<file path="src/rtl/fp_int_wb_arbiter.sv">
`default_nettype none
// ============================================================================
// Module      : fp_int_wb_arbiter
// Description : Round-robin arbiter that shares the single FP-to-integer
//               writeback port among NUM_SRC FP units (compare/classify/
//               move/convert, div/sqrt status path, ...). The winning result
//               is captured into one registered output slot together with its
//               instruction id and accrued fflags. Back-pressure comes from
//               wb_ack; an acked slot can be refilled in the same cycle, so
//               the port sustains one result per cycle.
// Revision    : 1.0 - initial release
// ----------------------------------------------------------------------------
// Parameters
//   NUM_SRC    number of requesting FP units (>= 2)
//   ID_W       instruction id width
//   XLEN       result data width
// Ports
//   clk         in   clock
//   rst         in   synchronous active-high reset
//   src_done    in   [NUM_SRC]        source i holds a valid result
//   src_id      in   [NUM_SRC*ID_W]   packed ids, source i at [i*ID_W +: ID_W]
//   src_rd      in   [NUM_SRC*XLEN]   packed results
//   src_fflags  in   [NUM_SRC*5]      packed flags {nv,dz,of,uf,nx}
//   src_ack     out  [NUM_SRC]        one-hot grant, source consumes this cycle
//   wb_done     out                   output slot valid
//   wb_id       out  [ID_W]           id of slot contents
//   wb_rd       out  [XLEN]           result of slot contents
//   wb_fflags   out  [5]              flags of slot contents
//   wb_ack      in                    downstream consumed the slot this cycle
// ============================================================================
module fp_int_wb_arbiter #(
   parameter int NUM_SRC = 2,
   parameter int ID_W    = 3,
   parameter int XLEN    = 32
) (
   input  logic                    clk,
   input  logic                    rst,
   input  logic [NUM_SRC-1:0]      src_done,
   input  logic [NUM_SRC*ID_W-1:0] src_id,
   input  logic [NUM_SRC*XLEN-1:0] src_rd,
   input  logic [NUM_SRC*5-1:0]    src_fflags,
   output logic [NUM_SRC-1:0]      src_ack,
   output logic                    wb_done,
   output logic [ID_W-1:0]         wb_id,
   output logic [XLEN-1:0]         wb_rd,
   output logic [4:0]              wb_fflags,
   input  logic                    wb_ack
);

   localparam int c_PTR_W = (NUM_SRC > 1) ? $clog2(NUM_SRC) : 1;
   localparam int c_FF_W  = 5;

   // ------------------------------------------------------------------------
   // Registered state
   // ------------------------------------------------------------------------
   logic [c_PTR_W-1:0] r_ptr;        // highest-priority source for next grant
   logic               r_wb_done;
   logic [ID_W-1:0]    r_wb_id;
   logic [XLEN-1:0]    r_wb_rd;
   logic [c_FF_W-1:0]  r_wb_fflags;

   // ------------------------------------------------------------------------
   // Combinational signals
   // ------------------------------------------------------------------------
   logic               w_advance;    // slot can accept a new entry this cycle
   logic               w_any_req;
   logic               w_grant;      // a grant is issued this cycle
   logic [NUM_SRC-1:0] w_mask;       // sources at or above the pointer
   logic [NUM_SRC-1:0] w_req_hi;     // requests in the upper (first) window
   logic [NUM_SRC-1:0] w_cand;       // window searched for the lowest index
   logic [NUM_SRC-1:0] w_sel;        // one-hot winner, independent of advance
   logic [c_PTR_W-1:0] w_sel_idx;
   logic [c_PTR_W-1:0] w_ptr_nxt;
   logic [ID_W-1:0]    w_sel_id;
   logic [XLEN-1:0]    w_sel_rd;
   logic [c_FF_W-1:0]  w_sel_fflags;

   assign w_advance = ~r_wb_done | wb_ack;
   assign w_any_req = |src_done;
   assign w_grant   = w_advance & w_any_req & ~rst;

   // ------------------------------------------------------------------------
   // Round-robin search. The rotated search order ptr..N-1, 0..ptr-1 is
   // realised as two windows: requests at index >= ptr are tried first; only
   // if that window is empty does the lowest requesting index overall win,
   // which is exactly the wrapped part of the order.
   // ------------------------------------------------------------------------
   always_comb begin
      w_mask = '0;
      for (int i = 0; i < NUM_SRC; i++) begin
         w_mask[i] = (c_PTR_W'(i) >= r_ptr);
      end
   end

   assign w_req_hi = src_done & w_mask;
   assign w_cand   = (|w_req_hi) ? w_req_hi : src_done;

   always_comb begin : p_pick
      logic v_found;
      v_found   = 1'b0;
      w_sel     = '0;
      w_sel_idx = '0;
      for (int i = 0; i < NUM_SRC; i++) begin
         if (!v_found && w_cand[i]) begin
            v_found   = 1'b1;
            w_sel[i]  = 1'b1;
            w_sel_idx = c_PTR_W'(i);
         end
      end
   end

   // Pointer moves just past the winner, wrapping after the last source.
   assign w_ptr_nxt = (w_sel_idx == c_PTR_W'(NUM_SRC - 1)) ? '0
                                                           : w_sel_idx + c_PTR_W'(1);

   // ------------------------------------------------------------------------
   // Payload mux: AND-OR over the one-hot winner avoids a variable-width
   // part select on the packed source buses.
   // ------------------------------------------------------------------------
   always_comb begin
      w_sel_id     = '0;
      w_sel_rd     = '0;
      w_sel_fflags = '0;
      for (int i = 0; i < NUM_SRC; i++) begin
         if (w_sel[i]) begin
            w_sel_id     = w_sel_id     | src_id[i*ID_W +: ID_W];
            w_sel_rd     = w_sel_rd     | src_rd[i*XLEN +: XLEN];
            w_sel_fflags = w_sel_fflags | src_fflags[i*c_FF_W +: c_FF_W];
         end
      end
   end

   // The ack is gated by rst so no source drops its result into a slot that
   // reset is about to discard.
   assign src_ack = w_grant ? w_sel : '0;

   // ------------------------------------------------------------------------
   // Output slot and pointer
   // ------------------------------------------------------------------------
   always_ff @(posedge clk) begin
      if (rst) begin
         r_ptr       <= '0;
         r_wb_done   <= 1'b0;
         r_wb_id     <= '0;
         r_wb_rd     <= '0;
         r_wb_fflags <= '0;
      end else if (w_advance) begin
         if (w_grant) begin
            // Covers both an empty slot and an ack+refill in the same edge.
            r_wb_done   <= 1'b1;
            r_wb_id     <= w_sel_id;
            r_wb_rd     <= w_sel_rd;
            r_wb_fflags <= w_sel_fflags;
            r_ptr       <= w_ptr_nxt;
         end else begin
            // Slot drained with nothing to replace it; payload left as is.
            r_wb_done   <= 1'b0;
         end
      end
   end

   assign wb_done   = r_wb_done;
   assign wb_id     = r_wb_id;
   assign wb_rd     = r_wb_rd;
   assign wb_fflags = r_wb_fflags;

endmodule
`default_nettype wire

</file>
<file path="config.mk">
export PLATFORM = asap7
export DESIGN_NAME = fp_int_wb_arbiter
export DESIGN_NICKNAME = d
export VERILOG_FILES = /design/src/rtl/fp_int_wb_arbiter.sv
export SDC_FILE = /design/constraint.sdc
export NUM_CORES = 1
export LEC_CHECK = 0
export BUFFER_PORTS_ARGS = -buffer_cell BUFx3_ASAP7_75t_R
export CORE_MARGIN = 0.5
export CORE_UTILIZATION = 45
export CORNER = BC
export DETAILED_ROUTE_END_ITERATION = 6
export PLACE_DENSITY = 0.78
export SKIP_LAST_GASP = 1
export SLEW_MARGIN = 5
export SYNTH_ARGS = -nofsm -noshare
export SYNTH_HDL_FRONTEND = slang
export SYNTH_SLANG_ARGS = --single-unit
</file>
<file path="constraint.sdc">
# times in ps, capacitances in fF
create_clock -name clk -period 150 [get_ports clk]
set_input_delay 15 -clock clk [delete_from_list [all_inputs] [get_ports clk]]
set_output_delay 15 -clock clk [all_outputs]
set_load 2 [all_outputs]
</file>
==> run metrics, run 1 <==
core box area 85.3 sq um; fraction of layout instances using a drive strength above 1 72.3%; gr ovfl total 0; WP data arrival 159 ps; relative slew slack 80.3%; first-pass GRT wire length 1560 microns; clock latency on the worst-skew pair 38 ps; Max Clk Rate about 5800 MHz; largest family of logic cells by synthesized area compound AO/OA/AOI/OAI gates; Clock transition at path regs between 20 and 30 ps; failing checks setup timing; Port Buffer Count 127; Max H-tree Level 2; Register Area 12.2 sq um; detailed-routing iteration count for the pre-antenna-repair pass 4; Crit Reg-Reg Startpoint r_ptr; CTS Buffer Depth 2; Final #Nets 559; Final Hold Vio Count 0; Seq pwr share around two fifths; Final Util about 68%; syn_nets roughly 380; sw frac 29.2%; clk_skew 2.69 ps; # fillers 454; Worst Setup Start Kind flop; sequential cell area fraction in the yosys report 31.1%; DRC violations left 0; Worst setup EP type output pin; crit path capture src_ack[1]; max-slew violation count 0; compound-gate portion of the synthesized area between 40% and 50%; maximum vdd drop 5.46 mV; r2r worst-path depth 6; placed cell count ~470; Total Routing Usage GR 11.0%; Antenna Cells 0; Internal 0.000833 W; 1st-iter DRT viols 112; Syn-to-layout area delta 47.3%; adder-cell share of the synthesized area 0%; Non-Filler Instances 541; R2R setup slack -18 ps; status finished, violations left; Num CTS Buffers 5; Ports 128; area leader, netlist DFFHQNx1; vias in the first global route 3573; final WL ~1000 microns; gpl congestion 0.520; class of the tightest hold or removal check in2reg; max-cap violations 0; CP Launch Point r_ptr; Clock Sinks 42; simple-gate area share of the yosys netlist roughly a tenth; initial core utilization 46.1%; fin crit period 174 ps; Detailed Place HPWL 664 microns; WP data required 135 ps; Yosys Warn Count 1; top-area cell type share of the netlist area 31.1%; switching pwr 0.000344 W; Cells after Synth 290; routed vias 3607; Least-Margin Pin Slew 63.2 ps; synth top area cells DFFHQNx1 (31%), OA31x2 (22%), OA211x2 (12%), OA21x2 (11%), AND3x1 (9.1%); final number of setup-violating endpoints 37; number of core rows 34; Clock Root Buffer BUFx2; R2R Path End wb_fflags[2]; setup ws final -23.8 ps; PwrDens 20300 mW/mm^2; Unique masters post-synth 17; synthesized area 39.3 sq um; DIE HEIGHT 10.3 microns; largest net degree at the start of global routing 33; DR WL/cell 1.84 microns; worst setup path class reg2out; Clk pwr share 16.2%; Via density ~6.7; die area 107 sq um; post-route ant nets 0; RSZ-0062 raised after global routing true; area of the multi-input gates 22.2 sq um; CTS tree built; XOR/XNOR share of the synthesized area 0%; Synth Area per Inst 0.136 sq um; Final Cycle Share 116%; die width 10.3 microns; Yosys reg bits 42; crit-path max FO 4; combinational power share a little over two fifths; Lkg Pwr 35.0 nW
cell usage in the layout, fill, tap and decap left out:
cell and n:
AOI211x1 1, BUFx4f 2, AND4x1 1, DFFHQNx1 42, AND2x2 1, OA22x2 1, OA31x2 40, BUFx2 50
NAND2x2 1, INVx1 43, NAND2x1 1, NOR2x1 1, OR3x1 1, OA21x2 41, BUFx6f 19, AND3x1 41
BUFx3 145, OA211x2 41, BUFx12f 1
power groups by stage:
stage	combinational (W)	clock [W]	sequential [W]
after detailed placement	0.000441	0	0.000496
after global placement	0.000438	0	0.000495
after floorplan	0.000289	0	0.000495
after global routing	0.000524	0.000206	0.000483
after CTS	0.000476	0.000194	0.000480
final	0.000506	0.000190	0.000480
per-stage QoR:
stage	area, sq um	hold WS, ps	setup TNS [ps]	worst slack [ps]	total power [W]
global route	57.9	1.01	-522	-30.7	0.00121
detailed placement	51.8	22.2	0	6.01	0.000936
global placement	51.8	22.2	0	7.98	0.000933
CTS	56.0	1.40	-406	-25.3	0.00115
finish	57.9	2.57	-328	-23.8	0.00118
floorplan	39.3	10.3	0	0.265	0.000784
how the worst min path moves through the flow:
stage	slack, ps	depth (start not counted)	endpoint	from
6_report	3	4	r_ptr	rst
3_5_place_dp	22	2	r_ptr	rst
2_1_floorplan	10	1	r_ptr	rst
3_3_place_gp	22	2	r_ptr	rst
4_1_cts	1	4	r_ptr	rst
5_1_grt	1	4	r_ptr	rst
routing by layer:
| metal | wire (microns) | GRT usage (%) |
|---|---|---|
| M2 | 343 | 22.7 |
| M3 | 496 | 23.2 |
| M4 | 116 | 4.51 |
| M5 | 39 | 2.78 |
| M6 | 0 | 0 |
| M7 | 0 | 0 |
sequential cells by signal (all words and copies together), names as in the netlist:
| signal | count |
|---|---|
| wb_rd | 32 |
| wb_fflags | 5 |
| wb_id | 3 |
| r_ptr | 1 |
| wb_done | 1 |
cell usage after synthesis:
master,count
NAND2x1,1
BUFx2,24
INVx1,43
BUFx6f,6
NOR2x1,1
OA31x2,40
AND2x2,1
OA211x2,41
OA22x2,1
BUFx3,4
NAND2x2,1
AOI211x1,1
AND3x1,41
OA21x2,41
DFFHQNx1,42
AND4x1,1
OR3x1,1
worst max-delay path: stages, from the launching register on:
cell and delay (ps):
DFFHQNx1 50, NAND2x1 18, BUFx6f 15, AND4x1 22
BUFx3 15
cell families after synthesis:
family                 count (synthesis)
AO/OA/AOI/OAI                        124
buffers and inverters                 77
AND/OR/NAND/NOR                       47
flip-flops                            42
cell type report:
cell class	count	share of cell area, %
Multi-Input combinational cell	171	38.4
Clock buffer	6	0.831
Timing Repair Buffer	211	33.0
Tap cell	68	3.42
Inverter	43	3.25
Sequential cell	42	21.1
timing repair:
item | CTS | global route
cloned | 2 | 8
hold buffers | 43 | 0
resized for setup | 0 | 28
pin swaps | 2 | 18
setup endpoints to repair | 2 | 43
setup buffers | 5 | 7
endpoints found under the hold margin | 41 | 0
No activity file was read; power rests on OpenSTA's default activity.
==> inputs of run 2 (changes only) <==
==> constraint.sdc (replaced) <==
# times in ps, capacitances in fF
create_clock -name clk -period 150 [get_ports clk]
set_input_delay 15 -clock clk [delete_from_list [all_inputs] [get_ports clk]]
set_output_delay 15 -clock clk [all_outputs]
set_load 5 [all_outputs]
==> run 2 against run 1 <==
The flow still finishes with violations (setup timing). Clock power about the same. Wire length grew 1.1%. Die area is the same. Non-clock buffer count is the same. Sequential power about the same. Clock skew up 0.30 ps. Cell area grew 0.38%. Hold slack gained 7.0 ps. Largest power group unchanged.
==> run metrics, run 2 (synthesis gave the netlist of run 1 again) <==
status finished, violations left; failing checks setup timing; Clock Sinks 42; first-pass GRT wire length between 1500 and 2000 microns; relative slew slack 83.8%; CP Launch Point r_ptr; class of the tightest hold or removal check in2reg; Final Cycle Share 116%; max reg flops 32; Ports 128; placed cell count 468; clk_skew 2.99 ps; CTS Buffer Depth 2; Syn-to-layout area delta 47.9%; RSZ-0062 raised after global routing true; CP max stage delay 48 ps; Clock Root Buffer BUFx2; Max H-tree Level 2; routed vias 3652; Non-Filler Instances 542; M3 WL 489 microns; Crit Reg-Reg Startpoint wb_done; R2R Path End wb_rd[1]; Lkg Pwr 35.2 nW; r2r worst-path depth 6; fin crit period 174 ps; final WL 1010 microns; Setup WS pre-CTS 5.05 ps; setup ws final -24.1 ps; Port Buffer Count 127; fraction of layout instances using a drive strength above 1 72.6%; sw frac about a third; # fillers between 400 and 500; Via density 6.74; R2R setup slack -20 ps; Sum Neg Setup Slack -580 ps; detailed-routing iteration count for the pre-antenna-repair pass 4; Final #Nets 559; Detailed Place HPWL approximately 640 microns; WL M4 roughly 130 microns; Num CTS Buffers 5; die area about 110 sq um; combinational power share 45.3%; clock latency on the worst-skew pair approximately 39 ps; Least-Margin Pin Slew 51.7 ps; final number of setup-violating endpoints 43; Clk pwr share 15.6%; PwrDens 21100 mW/mm^2; Hold WS 9.61 ps; Max Clk Rate 5740 MHz; most frequent cells in the layout BUFx3 (147), BUFx2 (52), INVx1 (42), DFFHQNx1 (42); crit path capture src_ack[1]; vias in the first global route 3530; max-cap violations 0; DRC violations left 0; CTS tree built; Worst setup EP type output pin; Final Hold Vio Count 0; crit-path cells NAND2x1 -> BUFx6f -> AND4x1 -> BUFx3; WP data arrival 159 ps; Worst Setup Start Kind flop; gpl congestion 0.522; Seq pwr share 39.1%; DIE HEIGHT between 10 and 15 microns; number of core rows 34; switching pwr roughly 0.00039 W; Register Area about 12 sq um; 1st-iter DRT viols 51; die width between 10 and 15 microns; post-route ant nets 0; gr ovfl total 0; core box area 85.3 sq um; initial core utilization 46.1%; WP data required 135 ps; DR WL/cell approximately 1.9 microns; Total Routing Usage GR 11.1%; Slowest cell on crit path DFFHQNx1; crit-path max FO 3; WL M2 353 microns; area of the multi-input gates 22.2 sq um; max-slew violation count 0; commonest non-fill, non-tap cell in the layout BUFx3; largest net degree at the start of global routing 26; Clock transition at path regs 27 ps; Internal 0.000838 W; Antenna Cells 0; maximum vdd drop a little under 6 mV; worst setup path class reg2out
## run 2: changes by cell type in the layout (fill, tap and decap cells not counted), sizes merged
| cell | previous run | this run |
|---|---|---|
| BUF | 217 | 218 |
## run 2: layout make-up
| cell class | instances | area share [%] |
|---|---|---|
| clock buffer | 7 | 0.878 |
| sequential | 42 | 21.1 |
| timing repair buffer | 211 | 33.2 |
| inverter | 43 | 3.26 |
| tap | 68 | 3.41 |
| multi-input combinational | 171 | 38.2 |
## run 2: what timing repair did
action / 4_1_cts / 5_1_grt
endpoints found under the hold margin: 41 / 1
endpoints found under the setup margin: 2 / 44
gates cloned: 2 / 7
gates resized for setup: 0 / 26
pin swaps: 4 / 8
hold buffers: 43 / 1
setup buffers: 9 / 7
## run 2: critical path: cells and delay by family (launching register included)
family | cells | cell delay [ps]
flops | 1 | 48
simple gates | 2 | 39
buf+inv | 2 | 32
## run 2: worst min path at each step
stage,from,cells after the start,endpoint
3_3_place_gp,rst,2,r_ptr
3_5_place_dp,rst,2,r_ptr
4_1_cts,rst,4,r_ptr
2_1_floorplan,rst,1,r_ptr
6_report,src_rd[58],4,wb_rd[26]
5_1_grt,src_rd[26],3,wb_rd[26]
## run 2: per-stage QoR
stage / util [%] / area (sq um) / total power [W]
floorplan: - / 39.3 / 0.000830
global placement: 60.3 / 51.4 / 0.000974
detailed placement: 60.3 / 51.4 / 0.000978
CTS: 65.6 / 56.0 / 0.00120
global route: 68.2 / 58.1 / 0.00126
finish: 68.2 / 58.1 / 0.00123
## run 2: metal layers
layer,global-route usage (%),vias to the layer above,share of wire (%)
M7,0,-,0
M6,0,0,0
M5,3.09,0,3.9
M4,4.44,69,12
M3,22.8,287,49
M2,23.3,1886,35
M1,-,1410,-
## run 2: power by group through the flow
stage | registers, W | clock network [W] | logic [W]
3_3_place_gp | 0.000495 | 0 | 0.000479
3_5_place_dp | 0.000496 | 0 | 0.000482
5_1_grt | 0.000482 | 0.000207 | 0.000575
6_report | 0.000480 | 0.000192 | 0.000557
2_1_floorplan | 0.000495 | 0 | 0.000335
4_1_cts | 0.000480 | 0.000195 | 0.000523
==> inputs of run 3 (changes only) <==
==> constraint.sdc (replaced) <==
# times in ps, capacitances in fF
create_clock -name clk -period 150 [get_ports clk]
set_input_delay 7.5 -clock clk [delete_from_list [all_inputs] [get_ports clk]]
set_output_delay 7.5 -clock clk [all_outputs]
set_load 5 [all_outputs]
==> run 3 against run 2 <==
The flow still finishes with violations (setup timing). Sequential power is essentially flat. Die area is the same. Worst setup slack gained 5.8 ps. Register-to-register slack gained 6 ps. Cell area shrank 0.30%. Critical path depth is the same. Power grew 0.12%. Hold slack lost 7.8 ps. Critical endpoint unchanged.
==> run metrics, run 3 (synthesis gave the netlist of run 1 again) <==
status finished, violations left; failing checks setup timing; WP data arrival 161 ps; DRC violations left 0; CP bufs+invs 2; Port Buffer Count 127; Final Cycle Share 112%; RSZ-0062 raised after global routing true; WP data required 143 ps; die area 107 sq um; Max H-tree Level 2; Final #Nets 557; relative slew slack 82.4%; max-cap violations 0; CTS Buffer Depth 2; core box area 85.3 sq um; R2R setup slack -14 ps; Clock transition at path regs 27 ps; most frequent cells in the layout BUFx3 (144), BUFx2 (53), INVx1 (43); Worst setup EP type output pin; class of the tightest hold or removal check in2reg; DR WL/cell roughly 1.9 microns; Worst Setup Start Kind flop; final number of setup-violating endpoints 42; final WL 1050 microns; initial core utilization 46.1%; hold endpoint wb_rd[26]; Max Clk Rate 5940 MHz; DIE HEIGHT around 10 microns; min-delay src src_rd[58]; Worst Hold Depth 4; r2r worst-path depth 6; Ports approximately 130; Sum Neg Setup Slack -434 ps; crit-path cells NAND2x1 -> BUFx6f -> AND4x1 -> BUFx3; vias in the first global route 3596; number of core rows 34; fraction of layout instances using a drive strength above 1 72.2%; max-slew violation count 0; Final Hold Vio Count 0; first-pass GRT wire length about 1600 microns; Non-Filler Instances between 500 and 600; Via density around 6.8; maximum vdd drop approximately 5.6 mV; post-route ant nets 0; placed cell count 469; worst setup path class reg2out; commonest non-fill, non-tap cell in the layout BUFx3; setup ws final -18.4 ps; Slowest cell on crit path DFFHQNx1; max reg flops 32; fin crit period 168 ps; CTS tree built; R2R Path End wb_id[2]; gpl congestion 0.530; routed vias 3681; area of the multi-input gates 22.2 sq um; Hold WS between 1.5 and 2 ps; kind of cell adding the most delay to the critical path flip-flops; Register Area ~12 sq um; largest net degree at the start of global routing 33; Clock Sinks 42; clk_skew 3.11 ps; Final Util 68.0%; Antenna Cells 0; Clock Root Buffer BUFx2; die width slightly above 10 microns; PwrDens 21200 mW/mm^2; gr ovfl total 0; # fillers between 400 and 500; 1st-iter DRT viols 78; Total Routing Usage GR ~11%; Lkg Pwr between 30 and 40 nW; Num CTS Buffers 5; detailed-routing iteration count for the pre-antenna-repair pass 3; crit-path max FO 3; CP max stage delay 49 ps; Least-Margin Pin Slew 56.4 ps; Syn-to-layout area delta 47.4%; Detailed Place HPWL 674 microns; clock latency on the worst-skew pair 39 ps; Crit Reg-Reg Startpoint r_ptr
run 3: cell count changes in the layout (fill, tap and decap cells not counted), sizes merged:
cell,change
BUF,-2
run 3: report_power, final:
part / internal, W / switching, W / leakage (nW)
sequential: 0.000468 / 0.0000124 / 6.65
clock: 0.0000622 / 0.000132 / 0.304
combinational: 0.000305 / 0.000251 / 28.1
total: 0.000836 / 0.000396 / 35.0
run 3: stage by stage:
stage	total power, W	area (sq um)	setup WS (ps)
2_1_floorplan	0.000830	39.3	0.265
3_3_place_gp	0.000973	51.4	5.28
3_5_place_dp	0.000977	51.4	3.58
4_1_cts	0.00120	56.0	-18.3
5_1_grt	0.00126	58.0	-23.2
6_report	0.00123	58.0	-18.4
run 3: how the worst max path moves through the flow:
stage          startpoint    endpoint  cells after the start
6_report            r_ptr  src_ack[1]                      4
5_1_grt             r_ptr  src_ack[1]                      4
4_1_cts             r_ptr  src_ack[1]                      4
3_5_place_dp      wb_done   wb_rd[25]                      4
3_3_place_gp      wb_done   wb_rd[26]                      4
2_1_floorplan     wb_done   wb_rd[20]                      5
run 3: what timing repair did:
item                       in CTS  in global routing
cloned                          2                  7
setup buffers                   7                  6
setup endpoints to repair       2                 43
hold buffers                   44                  0
hold endpoints to repair       41                  0
resized for setup               3                 23
pin swaps                       4                  2
run 3: layout make-up:
class / count / share of cell area (%)
Clock buffer: 7 / 0.880
Tap cell: 68 / 3.42
Multi-Input combinational cell: 171 / 38.3
Sequential cell: 42 / 21.1
Timing Repair Buffer: 209 / 33.0
Inverter: 43 / 3.24
run 3: worst register-to-register path, stage by stage (launching register included):
cell	delay (ps)
DFFHQNx1	49
NAND2x1	17
BUFx3	22
BUFx6f	16
BUFx12f	12
AND3x1	22
OA31x2	20
run 3: routing by layer:
| layer | vias to the layer above | wire length [microns] | part of all wire, % | track usage, % |
|---|---|---|---|---|
| M6 | 0 | 0 | 0 | 0 |
| M2 | 1905 | 374 | 36 | 24.4 |
| M3 | 309 | 508 | 48 | 23.5 |
| M7 | - | 0 | 0 | 0 |
| M4 | 61 | 122 | 12 | 4.14 |
| M5 | 0 | 43 | 4.1 | 3.17 |
| M1 | 1406 | - | - | - |
